<file path="config.mk">
export PLATFORM = asap7
export DESIGN_NAME = pa_risc_imem_loader_flat
export DESIGN_NICKNAME = d
export VERILOG_FILES = /design/src/rtl/pa_risc_pkg.sv /design/src/rtl/pa_risc_imem_loader_if.sv /design/src/rtl/pa_risc_word_packer.sv /design/src/rtl/pa_risc_imem_loader.sv /design/src/flat_wrapper.sv
export SDC_FILE = /design/constraint.sdc
export NUM_CORES = 1
export LEC_CHECK = 0
export ABC_AREA = 1
export BUFFER_PORTS_ARGS = -buffer_cell BUFx2_ASAP7_75t_R
export CAP_MARGIN = 15
export CORE_UTILIZATION = 45
export CORNER = BC
export CTS_CLUSTER_DIAMETER = 50
export DETAILED_ROUTE_END_ITERATION = 6
export PLACE_DENSITY_LB_ADDON = 0.2
export SETUP_SLACK_MARGIN = 10.0
export SLEW_MARGIN = 5
export SYNTH_ARGS = -nofsm -noshare
export SYNTH_HDL_FRONTEND = slang
export SYNTH_SLANG_ARGS = --single-unit
</file>
<file path="constraint.sdc">
# times in ps, capacitances in fF
create_clock -name clk -period 330 [get_ports clk]
set_input_delay 33 -clock clk [delete_from_list [all_inputs] [get_ports clk]]
set_output_delay 33 -clock clk [all_outputs]
set_load 1 [all_outputs]
</file>
<file path="src/rtl/pa_risc_pkg.sv">
// Shared PA_RISC loader definitions: state encoding and word geometry.
package pa_risc_pkg;

  localparam int WORD_BYTES = 4;
  localparam int INSTR_W    = 32;

  typedef enum logic [1:0] {
    FILL  = 2'd0,
    WRITE = 2'd1,
    DONE  = 2'd2,
    FAIL  = 2'd3
  } loader_state_t;

endpackage

</file>
<file path="src/rtl/pa_risc_imem_loader_if.sv">
// Byte-stream input and instruction-memory write port of the boot loader.
// The loader is the slave of the byte stream and drives the memory port.
interface pa_risc_imem_loader_if #(
  parameter int ADDR_WIDTH = 9
);
  import pa_risc_pkg::*;

  logic                  in_valid;
  logic [7:0]            in_data;
  logic                  in_last;
  logic                  in_ready;
  logic                  mem_we;
  logic [ADDR_WIDTH-1:0] mem_addr;
  logic [INSTR_W-1:0]    mem_wdata;

  modport master (
    output in_valid, in_data, in_last,
    input  in_ready, mem_we, mem_addr, mem_wdata
  );

  modport slave (
    input  in_valid, in_data, in_last,
    output in_ready, mem_we, mem_addr, mem_wdata
  );

endinterface

</file>
<file path="src/rtl/pa_risc_word_packer.sv">
// Big-endian byte-to-word packer. The completed word is presented
// combinationally in the same cycle its final byte is accepted, so the
// caller can register it on that edge. Bytes below the one carrying
// last_in stay zero because the shift register is cleared after each word.
module pa_risc_word_packer
  import pa_risc_pkg::*;
(
  input  logic               clk,
  input  logic               reset,
  input  logic               accept,
  input  logic [7:0]         byte_in,
  input  logic               last_in,
  output logic               word_valid,
  output logic [INSTR_W-1:0] word,
  output logic               word_last
);

  localparam logic [1:0] LAST_IDX = 2'(WORD_BYTES - 1);

  logic [1:0]         idx_reg;
  logic [INSTR_W-1:0] shift_reg;

  // Byte lane k takes the incoming byte when it is the current index.
  generate
    for (genvar gi = 0; gi < WORD_BYTES; gi++) begin : g_lane
      assign word[INSTR_W-1-8*gi -: 8] =
        (idx_reg == 2'(gi)) ? byte_in : shift_reg[INSTR_W-1-8*gi -: 8];
    end
  endgenerate

  assign word_valid = accept && ((idx_reg == LAST_IDX) || last_in);
  assign word_last  = accept && last_in;

  // Advance the byte index and capture partial words; restart after a word.
  always_ff @(posedge clk or posedge reset) begin
    if (reset) begin
      idx_reg   <= '0;
      shift_reg <= '0;
    end else if (accept) begin
      if (word_valid) begin
        idx_reg   <= '0;
        shift_reg <= '0;
      end else begin
        idx_reg   <= idx_reg + 2'd1;
        shift_reg <= word;
      end
    end
  end

endmodule

</file>
<file path="src/rtl/pa_risc_imem_loader.sv">
// Boot-time instruction-memory loader for the PA_RISC core. Packs a byte
// stream into 32-bit words, writes them from address 0 upward and holds
// the core in reset until the image is complete.
// Optional feature macro: LOADER_CHECKSUM_EN -- the final word is a
// checksum compared against the 32-bit sum of the written words instead
// of being written.
module pa_risc_imem_loader
  import pa_risc_pkg::*;
#(
  parameter int ADDR_WIDTH = 9
) (
  input  logic                  clk,
  input  logic                  reset,
  pa_risc_imem_loader_if.slave  bus,
  output logic                  cpu_reset,
  output logic                  done,
  output logic                  err
);

  localparam logic [ADDR_WIDTH-1:0] LAST_WORD_ADDR = {{(ADDR_WIDTH-2){1'b1}}, 2'b00};
  localparam logic [ADDR_WIDTH-1:0] WORD_STEP      = ADDR_WIDTH'(WORD_BYTES);

  loader_state_t         state_reg, state_next;
  logic                  armed_reg;
  logic [ADDR_WIDTH-1:0] ptr_reg, ptr_next;
  logic                  full_reg, full_next;
  logic                  last_reg, last_next;
  logic [ADDR_WIDTH-1:0] addr_reg, addr_next;
  logic [INSTR_W-1:0]    wdata_reg, wdata_next;
`ifdef LOADER_CHECKSUM_EN
  logic [INSTR_W-1:0]    sum_reg, sum_next;
`endif

  logic               in_ready_int;
  logic               mem_we_int;
  logic               accept;
  logic               word_valid;
  logic [INSTR_W-1:0] word;
  logic               word_last;

  // armed_reg delays in_ready by one edge after reset release.
  assign in_ready_int = armed_reg && (state_reg == FILL);
  assign accept       = bus.in_valid && in_ready_int;

  pa_risc_word_packer u_packer (
    .clk        (clk),
    .reset      (reset),
    .accept     (accept),
    .byte_in    (bus.in_data),
    .last_in    (bus.in_last),
    .word_valid (word_valid),
    .word       (word),
    .word_last  (word_last)
  );

  // State, pointer and write-port registers.
  always_ff @(posedge clk or posedge reset) begin
    if (reset) begin
      state_reg <= FILL;
      armed_reg <= 1'b0;
      ptr_reg   <= '0;
      full_reg  <= 1'b0;
      last_reg  <= 1'b0;
      addr_reg  <= '0;
      wdata_reg <= '0;
`ifdef LOADER_CHECKSUM_EN
      sum_reg   <= '0;
`endif
    end else begin
      state_reg <= state_next;
      armed_reg <= 1'b1;
      ptr_reg   <= ptr_next;
      full_reg  <= full_next;
      last_reg  <= last_next;
      addr_reg  <= addr_next;
      wdata_reg <= wdata_next;
`ifdef LOADER_CHECKSUM_EN
      sum_reg   <= sum_next;
`endif
    end
  end

  // Next-state logic; the pointer saturates at the top word and sets full
  // instead of wrapping back onto address 0.
  always_comb begin
    state_next = state_reg;
    ptr_next   = ptr_reg;
    full_next  = full_reg;
    last_next  = last_reg;
    addr_next  = addr_reg;
    wdata_next = wdata_reg;
    mem_we_int = 1'b0;
`ifdef LOADER_CHECKSUM_EN
    sum_next   = sum_reg;
`endif
    case (state_reg)
      FILL: begin
        if (accept) begin
          if (full_reg) begin
            state_next = FAIL;
          end else if (word_valid) begin
            state_next = WRITE;
            addr_next  = ptr_reg;
            wdata_next = word;
            last_next  = word_last;
          end
        end
      end
      WRITE: begin
`ifdef LOADER_CHECKSUM_EN
        if (last_reg) begin
          state_next = (sum_reg == wdata_reg) ? DONE : FAIL;
        end else begin
          mem_we_int = 1'b1;
          sum_next   = sum_reg + wdata_reg;
          state_next = FILL;
          if (ptr_reg == LAST_WORD_ADDR) full_next = 1'b1;
          else                           ptr_next  = ptr_reg + WORD_STEP;
        end
`else
        mem_we_int = 1'b1;
        state_next = last_reg ? DONE : FILL;
        if (ptr_reg == LAST_WORD_ADDR) full_next = 1'b1;
        else                           ptr_next  = ptr_reg + WORD_STEP;
`endif
      end
      default: begin
        state_next = state_reg;
      end
    endcase
  end

  assign bus.in_ready  = in_ready_int;
  assign bus.mem_we    = mem_we_int;
  assign bus.mem_addr  = addr_reg;
  assign bus.mem_wdata = wdata_reg;
  assign cpu_reset     = (state_reg != DONE);
  assign done          = (state_reg == DONE);
  assign err           = (state_reg == FAIL);

endmodule
</file>
<file path="src/flat_wrapper.sv">
// flat-port wrapper written by rule: the top's interface ports become plain ports
module pa_risc_imem_loader_flat import pa_risc_pkg::*;
#(
  parameter int ADDR_WIDTH = 9
)
  (clk, reset, cpu_reset, done, err, bus_in_valid, bus_in_data, bus_in_last, bus_in_ready, bus_mem_we, bus_mem_addr, bus_mem_wdata);
  pa_risc_imem_loader_if #(.ADDR_WIDTH(ADDR_WIDTH)) bus_i ();
  input  logic clk;
  input  logic reset;
  output logic cpu_reset;
  output logic done;
  output logic err;
  input wire logic [$bits(bus_i.in_valid)-1:0] bus_in_valid;
  input wire logic [$bits(bus_i.in_data)-1:0] bus_in_data;
  input wire logic [$bits(bus_i.in_last)-1:0] bus_in_last;
  output wire logic [$bits(bus_i.in_ready)-1:0] bus_in_ready;
  output wire logic [$bits(bus_i.mem_we)-1:0] bus_mem_we;
  output wire logic [$bits(bus_i.mem_addr)-1:0] bus_mem_addr;
  output wire logic [$bits(bus_i.mem_wdata)-1:0] bus_mem_wdata;
  assign bus_i.in_valid = bus_in_valid;
  assign bus_i.in_data = bus_in_data;
  assign bus_i.in_last = bus_in_last;
  assign bus_in_ready = bus_i.in_ready;
  assign bus_mem_we = bus_i.mem_we;
  assign bus_mem_addr = bus_i.mem_addr;
  assign bus_mem_wdata = bus_i.mem_wdata;
  pa_risc_imem_loader #(.ADDR_WIDTH(ADDR_WIDTH)) u_core (.clk(clk), .reset(reset), .bus(bus_i), .cpu_reset(cpu_reset), .done(done), .err(err));
endmodule
</file>
=== Word level (Yosys, flattened, before mapping) ===
Index checks and enable logic that the tools add are counted.

* Input bits: 12
* Word-level logic and storage cells: 47
* Flip-flop bits (word level): 89
* Output and inout port bits: 46

* Add/sub/neg operators: 2
* Eq/ne operators: 10
* Reductions and logical operators: 12
* Multiplexer cells: 12
* Bitwise operators: 2

{| class="wikitable"
|+ Operator list
! kind !! number
|-
| $mux W32 || 1
|-
| $mux W8 || 4
|-
| $mux W2 || 5
|-
| $add A9 B3 Y9 const B || 1
|-
| $eq A9 B9 Y1 const B || 1
|-
| $eq A2 B2 Y1 const B || 4
|-
| $eq A2 B1 Y1 const B || 2
|-
| $logic_and A1 B1 Y1 || 4
|-
| $logic_not A2 Y1 || 2
|-
| $ne A2 B2 Y1 const B || 2
|-
| $pmux W2 S2 || 1
|-
| $reduce_and A2 Y1 || 2
|-
| $reduce_and A4 Y1 || 1
|-
| $ne A3 B2 Y1 const B || 1
|-
| $reduce_and A3 Y1 || 1
|-
| $add A2 B1 Y2 const B || 1
|-
| $not A1 Y1 || 2
|-
| $reduce_bool A2 Y1 || 1
|-
| $logic_or A1 B1 Y1 || 1
|-
| $mux W1 || 1
|}

=== Logic depth before layout (Yosys ltp) ===
Gate-level depths: netlist (run 1).

* Depth in word-level cells: 8
* Gate-level depth with buffers: 8

=== By module ===
From an unflattened synthesis (run 1), not the netlist that was laid out.

* Cell total of the unflattened synthesis: 533
* Area, all modules: 80.467 um^2

{| class="wikitable"
|+ Modules (own cells, without submodules)
! module !! area an instance (um^2) !! sequential area each (um^2) !! times used !! cells each
|-
| pa_risc_imem_loader || 46.379 || 19.333 || 1 || 282
|-
| pa_risc_word_packer || 34.088 || 12.889 || 1 || 251
|}

=== Least setup slack after synthesis (run 1) ===
No wires, ideal clock.

* Path kind: reg-to-reg
* From: reg u_core.state_reg[0]
* To: reg u_core.ptr_reg[4]
* Cell stages (with the launch flop): 7
* Setup time: 14.7 ps
* Path slack: 156.6 ps
* Clock period less this slack: 173.4 ps
* Arrival time: 158.7 ps
* Path through: DFFASRHQNx1 INVx1 NAND2x1 INVx3 AND2x2 NAND2x1 XOR2x2

* Word-level cells in the longest chain between the ends: 2

{| class="wikitable"
|+ Ends and longest elaborated chain
! element !! RTL line !! source
|-
| start, declared || pa_risc_imem_loader.sv:23 || <nowiki>loader_state_t state_reg, state_next;</nowiki>
|-
| start signal, assigned || pa_risc_imem_loader.sv:70 || <nowiki>state_reg <= state_next;</nowiki>
|-
| $eq A2 B1 Y1 || pa_risc_imem_loader.sv:96 || <nowiki>case (state_reg)</nowiki>
|-
| $reduce_and A2 Y1 (no source line) || n/a ||
|-
| end signal, assigned || pa_risc_imem_loader.sv:72 || <nowiki>ptr_reg <= ptr_next;</nowiki>
|-
| end, declared || pa_risc_imem_loader.sv:25 || <nowiki>logic [ADDR_WIDTH-1:0] ptr_reg, ptr_next;</nowiki>
|}

No other way between the ends.
A chain may end at the register's enable or synchronous reset.

=== Worst setup path in the final report (run 1) ===
* From: reg u_core.u_packer.idx_reg[0]
* To: reg u_core.wdata_reg[26], in the netlist u_core.bus.mem_wdata[26]

* Word-level cells in the longest chain between the ends: 4

{| class="wikitable"
|+ Ends and longest elaborated chain
! element !! RTL line !! source
|-
| start, declared || pa_risc_word_packer.sv:20 || <nowiki>logic [1:0] idx_reg;</nowiki>
|-
| start signal, assigned || pa_risc_word_packer.sv:44 || <nowiki>idx_reg <= idx_reg + 2'd1;</nowiki>
|-
| $eq A2 B2 Y1 || pa_risc_word_packer.sv:31 || <nowiki>assign word_valid = accept && ((idx_reg == LAST_IDX) || last_in);</nowiki>
|-
| $logic_or A1 B1 Y1 || pa_risc_word_packer.sv:31 ||
|-
| $logic_and A1 B1 Y1 || pa_risc_word_packer.sv:31 ||
|-
| $reduce_and A4 Y1 (no source line) || n/a ||
|-
| end signal, assigned || pa_risc_imem_loader.sv:76 || <nowiki>wdata_reg <= wdata_next;</nowiki>
|-
| end, declared || pa_risc_imem_loader.sv:29 || <nowiki>logic [INSTR_W-1:0] wdata_reg, wdata_next;</nowiki>
|}

Parallel ways exist; a longest one is shown, timed or not.

==> impl_metrics.csv, run 1 <==
group,metric,value,unit
detailed_routing,drc,0,
worst_setup_path,worstPathRequired,365,ps
worst_setup_path,reg2reg_slack,71,ps
sta,drv_slew,0,
worst_setup_path,cp-start-kind,"flop",
pwr,ir_drop,2.185,mV
synthesis,synth_top_area_share,47.90,%
worst_setup_path,cp_cell_sequence,"INVx2 > AOI21x1 > INVx1 > NAND3x2 > BUFx6f > NOR2x1 > NOR2x1",
pwr,seqPwrFrac,44.0,%
placement,dp_hpwl,855.3,µm
pwr,p_clk_share,44.2,%
final_layout,drive_gt1_share,17.13,%
clock_tree,cts-root-buf,"BUFx4",
detailed_routing,dr.pass1.iters,3,
die,dieWidth,14.23,µm
pwr,swShare,30.69,%
global_route,grt_pass1_vias,3930,
worst_setup_path,cp_slowest_stage_delay,71,ps
clock_tree,htree_num_levels,3,
detailed_routing,ant_nets,0,
sta,skew,3.588,ps
sta,max_freq,3862,MHz
pwr,powerDensity,7958,nW/µm²
clock_tree,cts_resized,0,
detailed_routing,wirelength,1.197,mm
sta,period_share,78.46,%
synthesis,synth_seq_area_share,47.90,%
clock_tree,cts_tree,"done",
global_route,track_usage,7.746,%
worst_setup_path,crit_family,"buffers and inverters",
synthesis,synth_area_per_cell,0.1416,µm²
die,ios,58,
worst_setup_path,cp-end-kind,"flop",
placement,place_congestion,0.5160,
min_path,hold_path_class,"primary input to async pin",
final_layout,postLayoutCellArea,78.02,µm²
worst_setup_path,critPathArrivalTime,294,ps
detailed_routing,viasPerCell,6.113,
clock_tree,path_clk_slew,18,ps
clock_tree,clk_latency,48,ps
sta,slew_headroom,53.64,%
detailed_routing,wl_m4,108,µm
final_layout,nets,620,
worst_setup_path,crit_type,"flop to flop",
synthesis,syn-cell-area,67.27,µm²
sta,setup_violations,0,
die,die_area,202.4,µm²
worst_setup_path,ff2ff_path_depth,7,
global_route,grt-ovfl-total,0,
die,core_area,144.3,µm²
synthesis,netlist_instances,475,
clock_tree,cts_setup_buffers,0,
placement,io_buffers,55,
global_route,grt_pass1_wl,1.963,mm
placement,place_area,75.95,µm²
detailed_routing,vias,4285,
global_route,grt_max_degree,86,
detailed_routing,wl_m3,550,µm
pwr,power.switching,0.0001906,W
pwr,intPower,0.0004303,W
clock_tree,clock-sinks,85,
synthesis,synthTopCellsByArea,"DFFASRHQNx1 48%, NOR2x1 14%, AOI21x1 8.7%, INVx1 5.9%, OAI22x1 5.2%",
final_layout,n_antenna_cell,0,
sta,max_slew.worst_pin.slew,148.3,ps
detailed_routing,wirelength_m2,496,µm
detailed_routing,dr.first_iter.drc_count,105,
final_layout,area_delta_synth_final,15.97,%
sta,layout_min_cycle_time,258.9,ps
worst_setup_path,r2r-start,"u_core.u_packer.idx_reg[0]",
worst_setup_path,worst_path_most_repeated_cell,"NOR2x1",
die,start_util,46.61,%
worst_setup_path,rr_endpoint,"u_core.bus.mem_wdata[26]",
pwr,p_leak,36.27,nW
synthesis,synth_top_area_cell,"DFFASRHQNx1",
die,die_y,14.23,µm
worst_setup_path,critical_path_buf_inv_count,3,
pwr,finalPower,0.0006209,W
synthesis,ys_warn_count,1,
synthesis,ys_types,28,
die,row_count,44,
sta,tns,0,ps
final_layout,mostFrequentLayoutCell,"NOR2x1",
flow_run,max_cap_violations,0,
synthesis,ys_ff_latch,85,
worst_setup_path,path_max_fanout,40,
final_layout,final_cell_mix,"105 x NOR2x1, 90 x INVx1, 86 x TIEHIx1, 85 x DFFASRHQNx1, 56 x BUFx2",
clock_tree,cts_buffers,9,
status,outcome,"finished clean",
sta,rsz0062_at_grt,"false",
worst_setup_path,slowest_stage,"DFFASRHQNx1",
sta,hold_viol,0,
clock_tree,clk_path_buf_depth,2,
pwr,comb_power_share,11.8,%
detailed_routing,post_drt_wl_per_cell,1.708,µm
power groups by stage:
stage / Sequential, W / Combinational, W / Clock, W
after floorplan: 0.000280 / 0.0000631 / 0
after global placement: 0.000280 / 0.0000726 / 0
after detailed placement: 0.000280 / 0.0000729 / 0
after CTS: 0.000273 / 0.0000733 / 0.000278
after global routing: 0.000273 / 0.0000779 / 0.000290
final: 0.000273 / 0.0000735 / 0.000274
repair_timing:
item | CTS | global route
hold buffers | 1 | 0
endpoints found under the hold margin | 1 | 0
setup endpoints to repair | 0 | 0
kinds of logic (layout without fill, tap and decap cells):
group / Yosys count / after routing / share of synthesized area (%)
AOI/OAI and AO/OA: 122 / 122 / 21.30
xor gates and xnor gates: 3 / 3 / 0.7152
buffers and inverters: 121 / 173 / 10.19
DFF: 85 / 85 / 47.90
other: 2 / 88 / 0.1300
and+or+nand+nor: 142 / 142 / 19.77
cell usage after synthesis:
master / count
INVx2: 1
BUFx4f: 4
NAND2x2: 2
BUFx12f: 1
BUFx3: 8
XOR2x2: 3
NAND3x2: 1
AOI21x1: 50
TIEHIx1: 1
AOI211x1: 1
BUFx2: 12
TIELOx1: 1
INVx3: 1
AND3x1: 2
AND2x2: 4
OAI22x1: 24
DFFASRHQNx1: 85
OA21x2: 9
AO21x1: 18
NOR3x2: 1
OAI21x1: 20
INVx1: 91
NOR2x1: 105
NAND2x1: 22
BUFx6f: 3
AND2x4: 1
NAND3x1: 3
NOR3x1: 1
worst min-delay path: stages:
cell    delay, ps
BUFx2          11
INVx2           5
BUFx6f         28
through the flow:
step / utilization, % / hold slack, ps / std cells / worst slack, ps
final: 54.05 / 3.651 / 701 / 71.08
after global routing: 54.05 / 1.937 / 701 / 62.41
after detailed placement: 52.62 / 38.90 / 684 / 77.74
after floorplan: - / 33.26 / 561 / 142.7
after global placement: 52.62 / 39.11 / 684 / 82.07
after CTS: 54.05 / 2.265 / 701 / 75.65
layer usage:
layer  vias to the layer above  share of wire [%]  GRT usage, %
M6                           0                  0             0
M3                         211                 46         14.04
M7                           -                  0             0
M2                        2399                 41         19.25
M4                          39                9.0         2.245
M5                           0                3.4         2.740
M1                        1636                  -             -
layout make-up:
class	count	area [µm²]
Fill cell	808	66.32
Sequential cell	85	32.22
Multi-Input combinational cell	267	28.24
Timing Repair Buffer	64	5.016
Inverter	93	4.126
Tie cell	88	3.849
Tap cell	88	2.566
Clock buffer	14	1.852
Clock inverter	2	0.1458
worst max-delay path by stage:
stage	startpoint	to	slack, ps	cells past startpoint
3_3_place_gp	u_core.u_packer.idx_reg[0]	u_core.bus.mem_wdata[3]	82	7
2_1_floorplan	reset	u_core.armed_reg	143	1
6_report	u_core.u_packer.idx_reg[0]	u_core.bus.mem_wdata[26]	71	7
3_5_place_dp	u_core.u_packer.idx_reg[0]	u_core.bus.mem_wdata[18]	78	7
5_1_grt	u_core.u_packer.idx_reg[0]	u_core.bus.mem_wdata[26]	62	7
4_1_cts	u_core.u_packer.idx_reg[0]	u_core.bus.mem_wdata[18]	76	7
(Power assumes the default switching activity.)
==> inputs of run 2 (changes only) <==
clock period = 268 ps   (was 330 ps; I/O delays follow)
==> run 2 against run 1 <==
Power increased by 14%. Clock skew is essentially flat. Clock-buffer cell count decreased by 5. Sequential power up 22%. Register-to-register slack got worse by 27 ps. Critical path type unchanged. Largest cell class unchanged.
==> impl_metrics.csv, run 2 (synthesis results as in run 1) <==
group,metric,value,unit
status,outcome,"finished clean",
global_route,grt_pass1_vias,4072,
worst_setup_path,worstPathRequired,303,ps
detailed_routing,wirelength,1.204,mm
final_layout,final_cell_mix,"105 x NOR2x1, 90 x INVx1, 86 x TIEHIx1, 85 x DFFASRHQNx1, 66 x BUFx2",
pwr,swShare,35.97,%
placement,dp_hpwl,882.7,µm
detailed_routing,dr.pass1.iters,4,
clock_tree,htree_num_levels,3,
sta,period_share,83.73,%
worst_setup_path,cp-end-kind,"flop",
clock_tree,cts_hold_buf,10,
pwr,p_leak,37.20,nW
global_route,grt-ovfl-total,0,
global_route,grt_pass1_wl,1.978,mm
detailed_routing,dr.first_iter.drc_count,100,
detailed_routing,drc,0,
detailed_routing,ant_nets,0,
clock_tree,clk_latency,49,ps
final_layout,nets,635,
final_layout,area_delta_synth_final,17.19,%
placement,place_congestion,0.5411,
sta,setup_violations,0,
pwr,p_clk_share,39.2,%
clock_tree,path_clk_slew,21,ps
global_route,track_usage,7.794,%
clock_tree,cts_tree,"done",
worst_setup_path,critical_path_buf_inv_count,3,
die,ios,58,
sta,rsz0062_at_grt,"false",
sta,layout_min_cycle_time,224.4,ps
placement,io_buffers,55,
clock_tree,clk_path_buf_depth,2,
detailed_routing,vias,4332,
worst_setup_path,crit_type,"flop to flop",
clock_tree,cts_resized,0,
worst_setup_path,critPathArrivalTime,259,ps
worst_setup_path,path_max_fanout,16,
die,core_area,144.3,µm²
final_layout,fin_util,54.62,%
detailed_routing,post_drt_wl_per_cell,1.682,µm
pwr,power.switching,0.0002550,W
die,row_count,44,
global_route,grt_max_degree,44,
sta,max_slew.worst_pin.slew,121.8,ps
min_path,hold_path_class,"primary input to async pin",
pwr,ir_drop,3.273,mV
pwr,powerDensity,8991,nW/µm²
final_layout,drive_gt1_share,19.11,%
final_layout,mostFrequentLayoutCell,"NOR2x1",
final_layout,n_antenna_cell,0,
sta,slew_headroom,61.93,%
sta,tns,0,ps
pwr,intPower,0.0004538,W
sta,drv_slew,0,
clock_tree,cts_buffers,9,
pwr,seqPwrFrac,47.2,%
worst_setup_path,crit_family,"buffers and inverters",
die,die_y,14.23,µm
worst_setup_path,worst_path_most_repeated_cell,"NOR2x1",
clock_tree,cts-root-buf,"BUFx4",
clock_tree,cts_setup_buffers,0,
clock_tree,clock-sinks,85,
die,dieWidth,14.23,µm
sta,skew,3.615,ps
sta,max_freq,4456,MHz
die,die_area,202.4,µm²
worst_setup_path,cp_cell_sequence,"INVx2 > AOI21x1 > INVx1 > NAND3x2 > BUFx6f > NOR2x1 > NOR2x1",
pwr,comb_power_share,13.6,%
flow_run,max_cap_violations,0,
worst_setup_path,cp-start-kind,"flop",
sta,hold_viol,0,
worst_setup_path,slowest_stage,"DFFASRHQNx1",
worst_setup_path,cp_slowest_stage_delay,47,ps
detailed_routing,viasPerCell,6.050,
die,start_util,46.61,%
run 2: worst min-delay path, delay by kind of cell:
| kind | cells | cell delay, ps |
|---|---|---|
| buffers and inverters | 3 | 53 |
run 2: stage by stage:
stage	std cells	setup WS (ps)	power (W)	area (µm²)	hold slack [ps]
6_report	716	43.60	0.0007088	78.83	7.144
5_1_grt	716	33.78	0.0007336	78.83	6.744
4_1_cts	715	45.01	0.0007141	78.76	0.3964
3_5_place_dp	689	49.99	0.0004366	76.50	38.86
3_3_place_gp	689	51.16	0.0004358	76.50	38.73
2_1_floorplan	561	86.85	0.0004221	71.03	27.06
run 2: metal layers:
layer | wire length (µm) | vias to the layer above | GRT usage (%)
M7 | 0 | - | 0
M6 | 0 | 0 | 0
M5 | 36 | 0 | 2.552
M4 | 114 | 41 | 2.165
M3 | 569 | 211 | 14.79
M2 | 483 | 2415 | 18.83
M1 | - | 1665 | -
run 2: power groups by stage:
stage | Sequential, W | Combinational, W | Clock [W]
global route | 0.000335 | 0.000102 | 0.000297
finish | 0.000334 | 0.0000966 | 0.000278
floorplan | 0.000344 | 0.0000777 | 0
global placement | 0.000344 | 0.0000919 | 0
CTS | 0.000334 | 0.0000960 | 0.000284
detailed placement | 0.000344 | 0.0000926 | 0
run 2: layout make-up:
cell class | count | area, µm²
Timing Repair Buffer | 79 | 6.299
Inverter | 93 | 4.126
Sequential cell | 85 | 32.22
Tie cell | 88 | 3.849
Clock inverter | 7 | 0.6124
Tap cell | 88 | 2.566
Multi-Input combinational cell | 267 | 28.24
Clock buffer | 9 | 0.9185
Fill cell | 778 | 65.51
run 2: path summary, 6_finish.rpt:
check / endpoint / depth (start not counted) / startpoint / slack, ps
worst max-delay path: u_core.bus.mem_wdata[0] / 7 / u_core.u_packer.idx_reg[0] / 44
worst min-delay path: u_core.u_packer.shift_reg[1] / 3 / reset / 7
min in group clk: u_core.u_packer.shift_reg[25] / 4 / bus_in_data[1] / 9
worst max register to register: u_core.bus.mem_wdata[0] / 7 / u_core.u_packer.idx_reg[0] / 44
worst min register to register: u_core.u_packer.shift_reg[19] / 1 / u_core.u_packer.shift_reg[19] / 39
max in group asynchronous: u_core.bus.mem_addr[8] / 4 / reset / 182
==> inputs of run 3 (changes only) <==
clock period = 190 ps   (was 268 ps; I/O delays follow)
==> run 3 against run 2 <==
Clock power increased by 44%. Clock skew shrank 1.1 ps. Power increased by 43%. Critical path type unchanged.
==> impl_metrics.csv, run 3 (synthesis results as in run 1) <==
group,metric,value,unit
status,outcome,"finished clean",
global_route,track_usage,7.939,%
pwr,p_leak,40.52,nW
clock_tree,path_clk_slew,18,ps
detailed_routing,wirelength,1.237,mm
worst_setup_path,path_max_fanout,15,
sta,slew_headroom,76.12,%
worst_setup_path,r2r-start,"u_core.state_reg[1]",
pwr,seqPwrFrac,46.5,%
detailed_routing,drc,0,
placement,io_buffers,55,
worst_setup_path,rr_endpoint,"u_core.bus.mem_wdata[8]",
detailed_routing,ant_nets,0,
flow_run,max_cap_violations,0,
placement,dp_hpwl,911.2,µm
sta,layout_min_cycle_time,178.2,ps
pwr,ir_drop,3.431,mV
clock_tree,clock-sinks,85,
worst_setup_path,cp-start-kind,"flop",
worst_setup_path,critPathArrivalTime,212,ps
die,ios,58,
min_path,hold_depth,4,
worst_setup_path,cp-end-kind,"flop",
global_route,grt-ovfl-total,0,
pwr,comb_power_share,14.0,%
clock_tree,clk_path_buf_depth,2,
sta,tns,0,ps
final_layout,nets,656,
die,die_y,14.23,µm
worst_setup_path,worstPathRequired,224,ps
min_path,min-delay-start,"bus_in_data[0]",
detailed_routing,dr.first_iter.drc_count,65,
sta,hold_viol,0,
sta,drv_slew,0,
detailed_routing,vias,4438,
sta,skew,2.552,ps
clock_tree,htree_num_levels,3,
final_layout,fin_util,56.28,%
detailed_routing,dr.pass1.iters,4,
clock_tree,cts_buffers,9,
pwr,powerDensity,12480,nW/µm²
min_path,hold_path_class,"primary input to flop",
worst_setup_path,ff2ff_path_depth,7,
clock_tree,cts-root-buf,"BUFx4",
pwr,p_clk_share,39.5,%
final_layout,area_delta_synth_final,20.76,%
sta,setup_violations,0,
pwr,power.switching,0.0003225,W
clock_tree,clk_latency,47,ps
global_route,grt_max_degree,38,
global_route,grt_pass1_wl,2.009,mm
final_layout,n_antenna_cell,0,
pwr,intPower,0.0006910,W
placement,place_congestion,0.5587,
placement,place_ws,10.55,ps
pwr,swShare,31.82,%
min_path,hold_end,"u_core.u_packer.shift_reg[24]",
final_layout,drive_gt1_share,22.07,%
sta,period_share,93.77,%
sta,rsz0062_at_grt,"true",
final_layout,final_cell_mix,"105 x NOR2x1, 89 x INVx1, 86 x TIEHIx1, 85 x DFFASRHQNx1, 70 x BUFx2",
sta,timing.final.ws_setup,11.84,ps
detailed_routing,viasPerCell,6.030,
die,core_area,144.3,µm²
sta,max_freq,5613,MHz
die,die_area,202.4,µm²
global_route,grt_pass1_vias,4181,
die,dieWidth,14.23,µm
clock_tree,cts_tree,"done",
worst_setup_path,reg2reg_slack,12,ps
sta,max_slew.worst_pin.slew,76.42,ps
final_layout,mostFrequentLayoutCell,"NOR2x1",
detailed_routing,post_drt_wl_per_cell,1.681,µm
die,row_count,44,
worst_setup_path,crit_type,"flop to flop",
die,start_util,46.61,%
run 3: cell type report:
type                       count  area (µm²)
fill                         790       63.10
inverter                      93       4.141
sequential                    85       32.22
multi-input combinational    267       28.43
clock inverter                 1     0.07290
clock buffer                  14       1.487
tap                           88       2.566
timing repair buffer         100       8.471
tie                           88       3.849
run 3: worst max-delay path, stage by stage (launching register included):
cell	delay (ps)
DFFASRHQNx1	44
BUFx3	17
NAND2x2	12
NOR3x2	13
NAND3x2	27
BUFx6f	25
NOR2x1	12
NOR2x1	8
run 3: power groups by stage:
stage	logic, W	clock network (W)	registers, W
after floorplan	0.000110	0	0.000486
after global placement	0.000132	0	0.000485
after detailed placement	0.000133	0	0.000485
after CTS	0.000140	0.000409	0.000472
after global routing	0.000151	0.000427	0.000472
final	0.000142	0.000400	0.000472
run 3: timing repair:
action / CTS / global route
resized for setup: 1 / 6
cloned: 0 / 0
setup buffers: 2 / 10
hold buffers: 12 / 0
hold endpoints to repair: 24 / 0
setup endpoints to repair: 4 / 55
pin swaps: 0 / 2
run 3: layer usage:
metal | wire length, µm | global-route usage [%] | vias up
M1 | - | - | 1705
M2 | 495 | 18.92 | 2506
M3 | 602 | 15.09 | 188
M4 | 102 | 2.245 | 39
M5 | 36 | 2.824 | 0
M6 | 0 | 0 | 0
M7 | 0 | 0 | -
run 3: worst max path at each step:
stage               slack (ps)                 from                 endpoint
floorplan                   17  u_core.state_reg[0]        u_core.ptr_reg[4]
global placement            13  u_core.state_reg[0]        u_core.ptr_reg[4]
detailed placement          11  u_core.state_reg[0]        u_core.ptr_reg[4]
CTS                          5  u_core.state_reg[0]               bus_mem_we
global route                 7  u_core.state_reg[0]  u_core.bus.mem_wdata[8]
finish                      12  u_core.state_reg[1]  u_core.bus.mem_wdata[8]
run 3: metrics by stage:
| stage | power (W) | cells | hold slack, ps | area [µm²] |
|---|---|---|---|---|
| floorplan | 0.0005954 | 561 | 19.26 | 71.03 |
| global placement | 0.0006165 | 697 | 30.67 | 77.38 |
| detailed placement | 0.0006179 | 697 | 30.70 | 77.38 |
| CTS | 0.001021 | 726 | 0.5311 | 80.04 |
| global route | 0.001050 | 736 | 0.03505 | 81.24 |
| finish | 0.001013 | 736 | 2.416 | 81.24 |
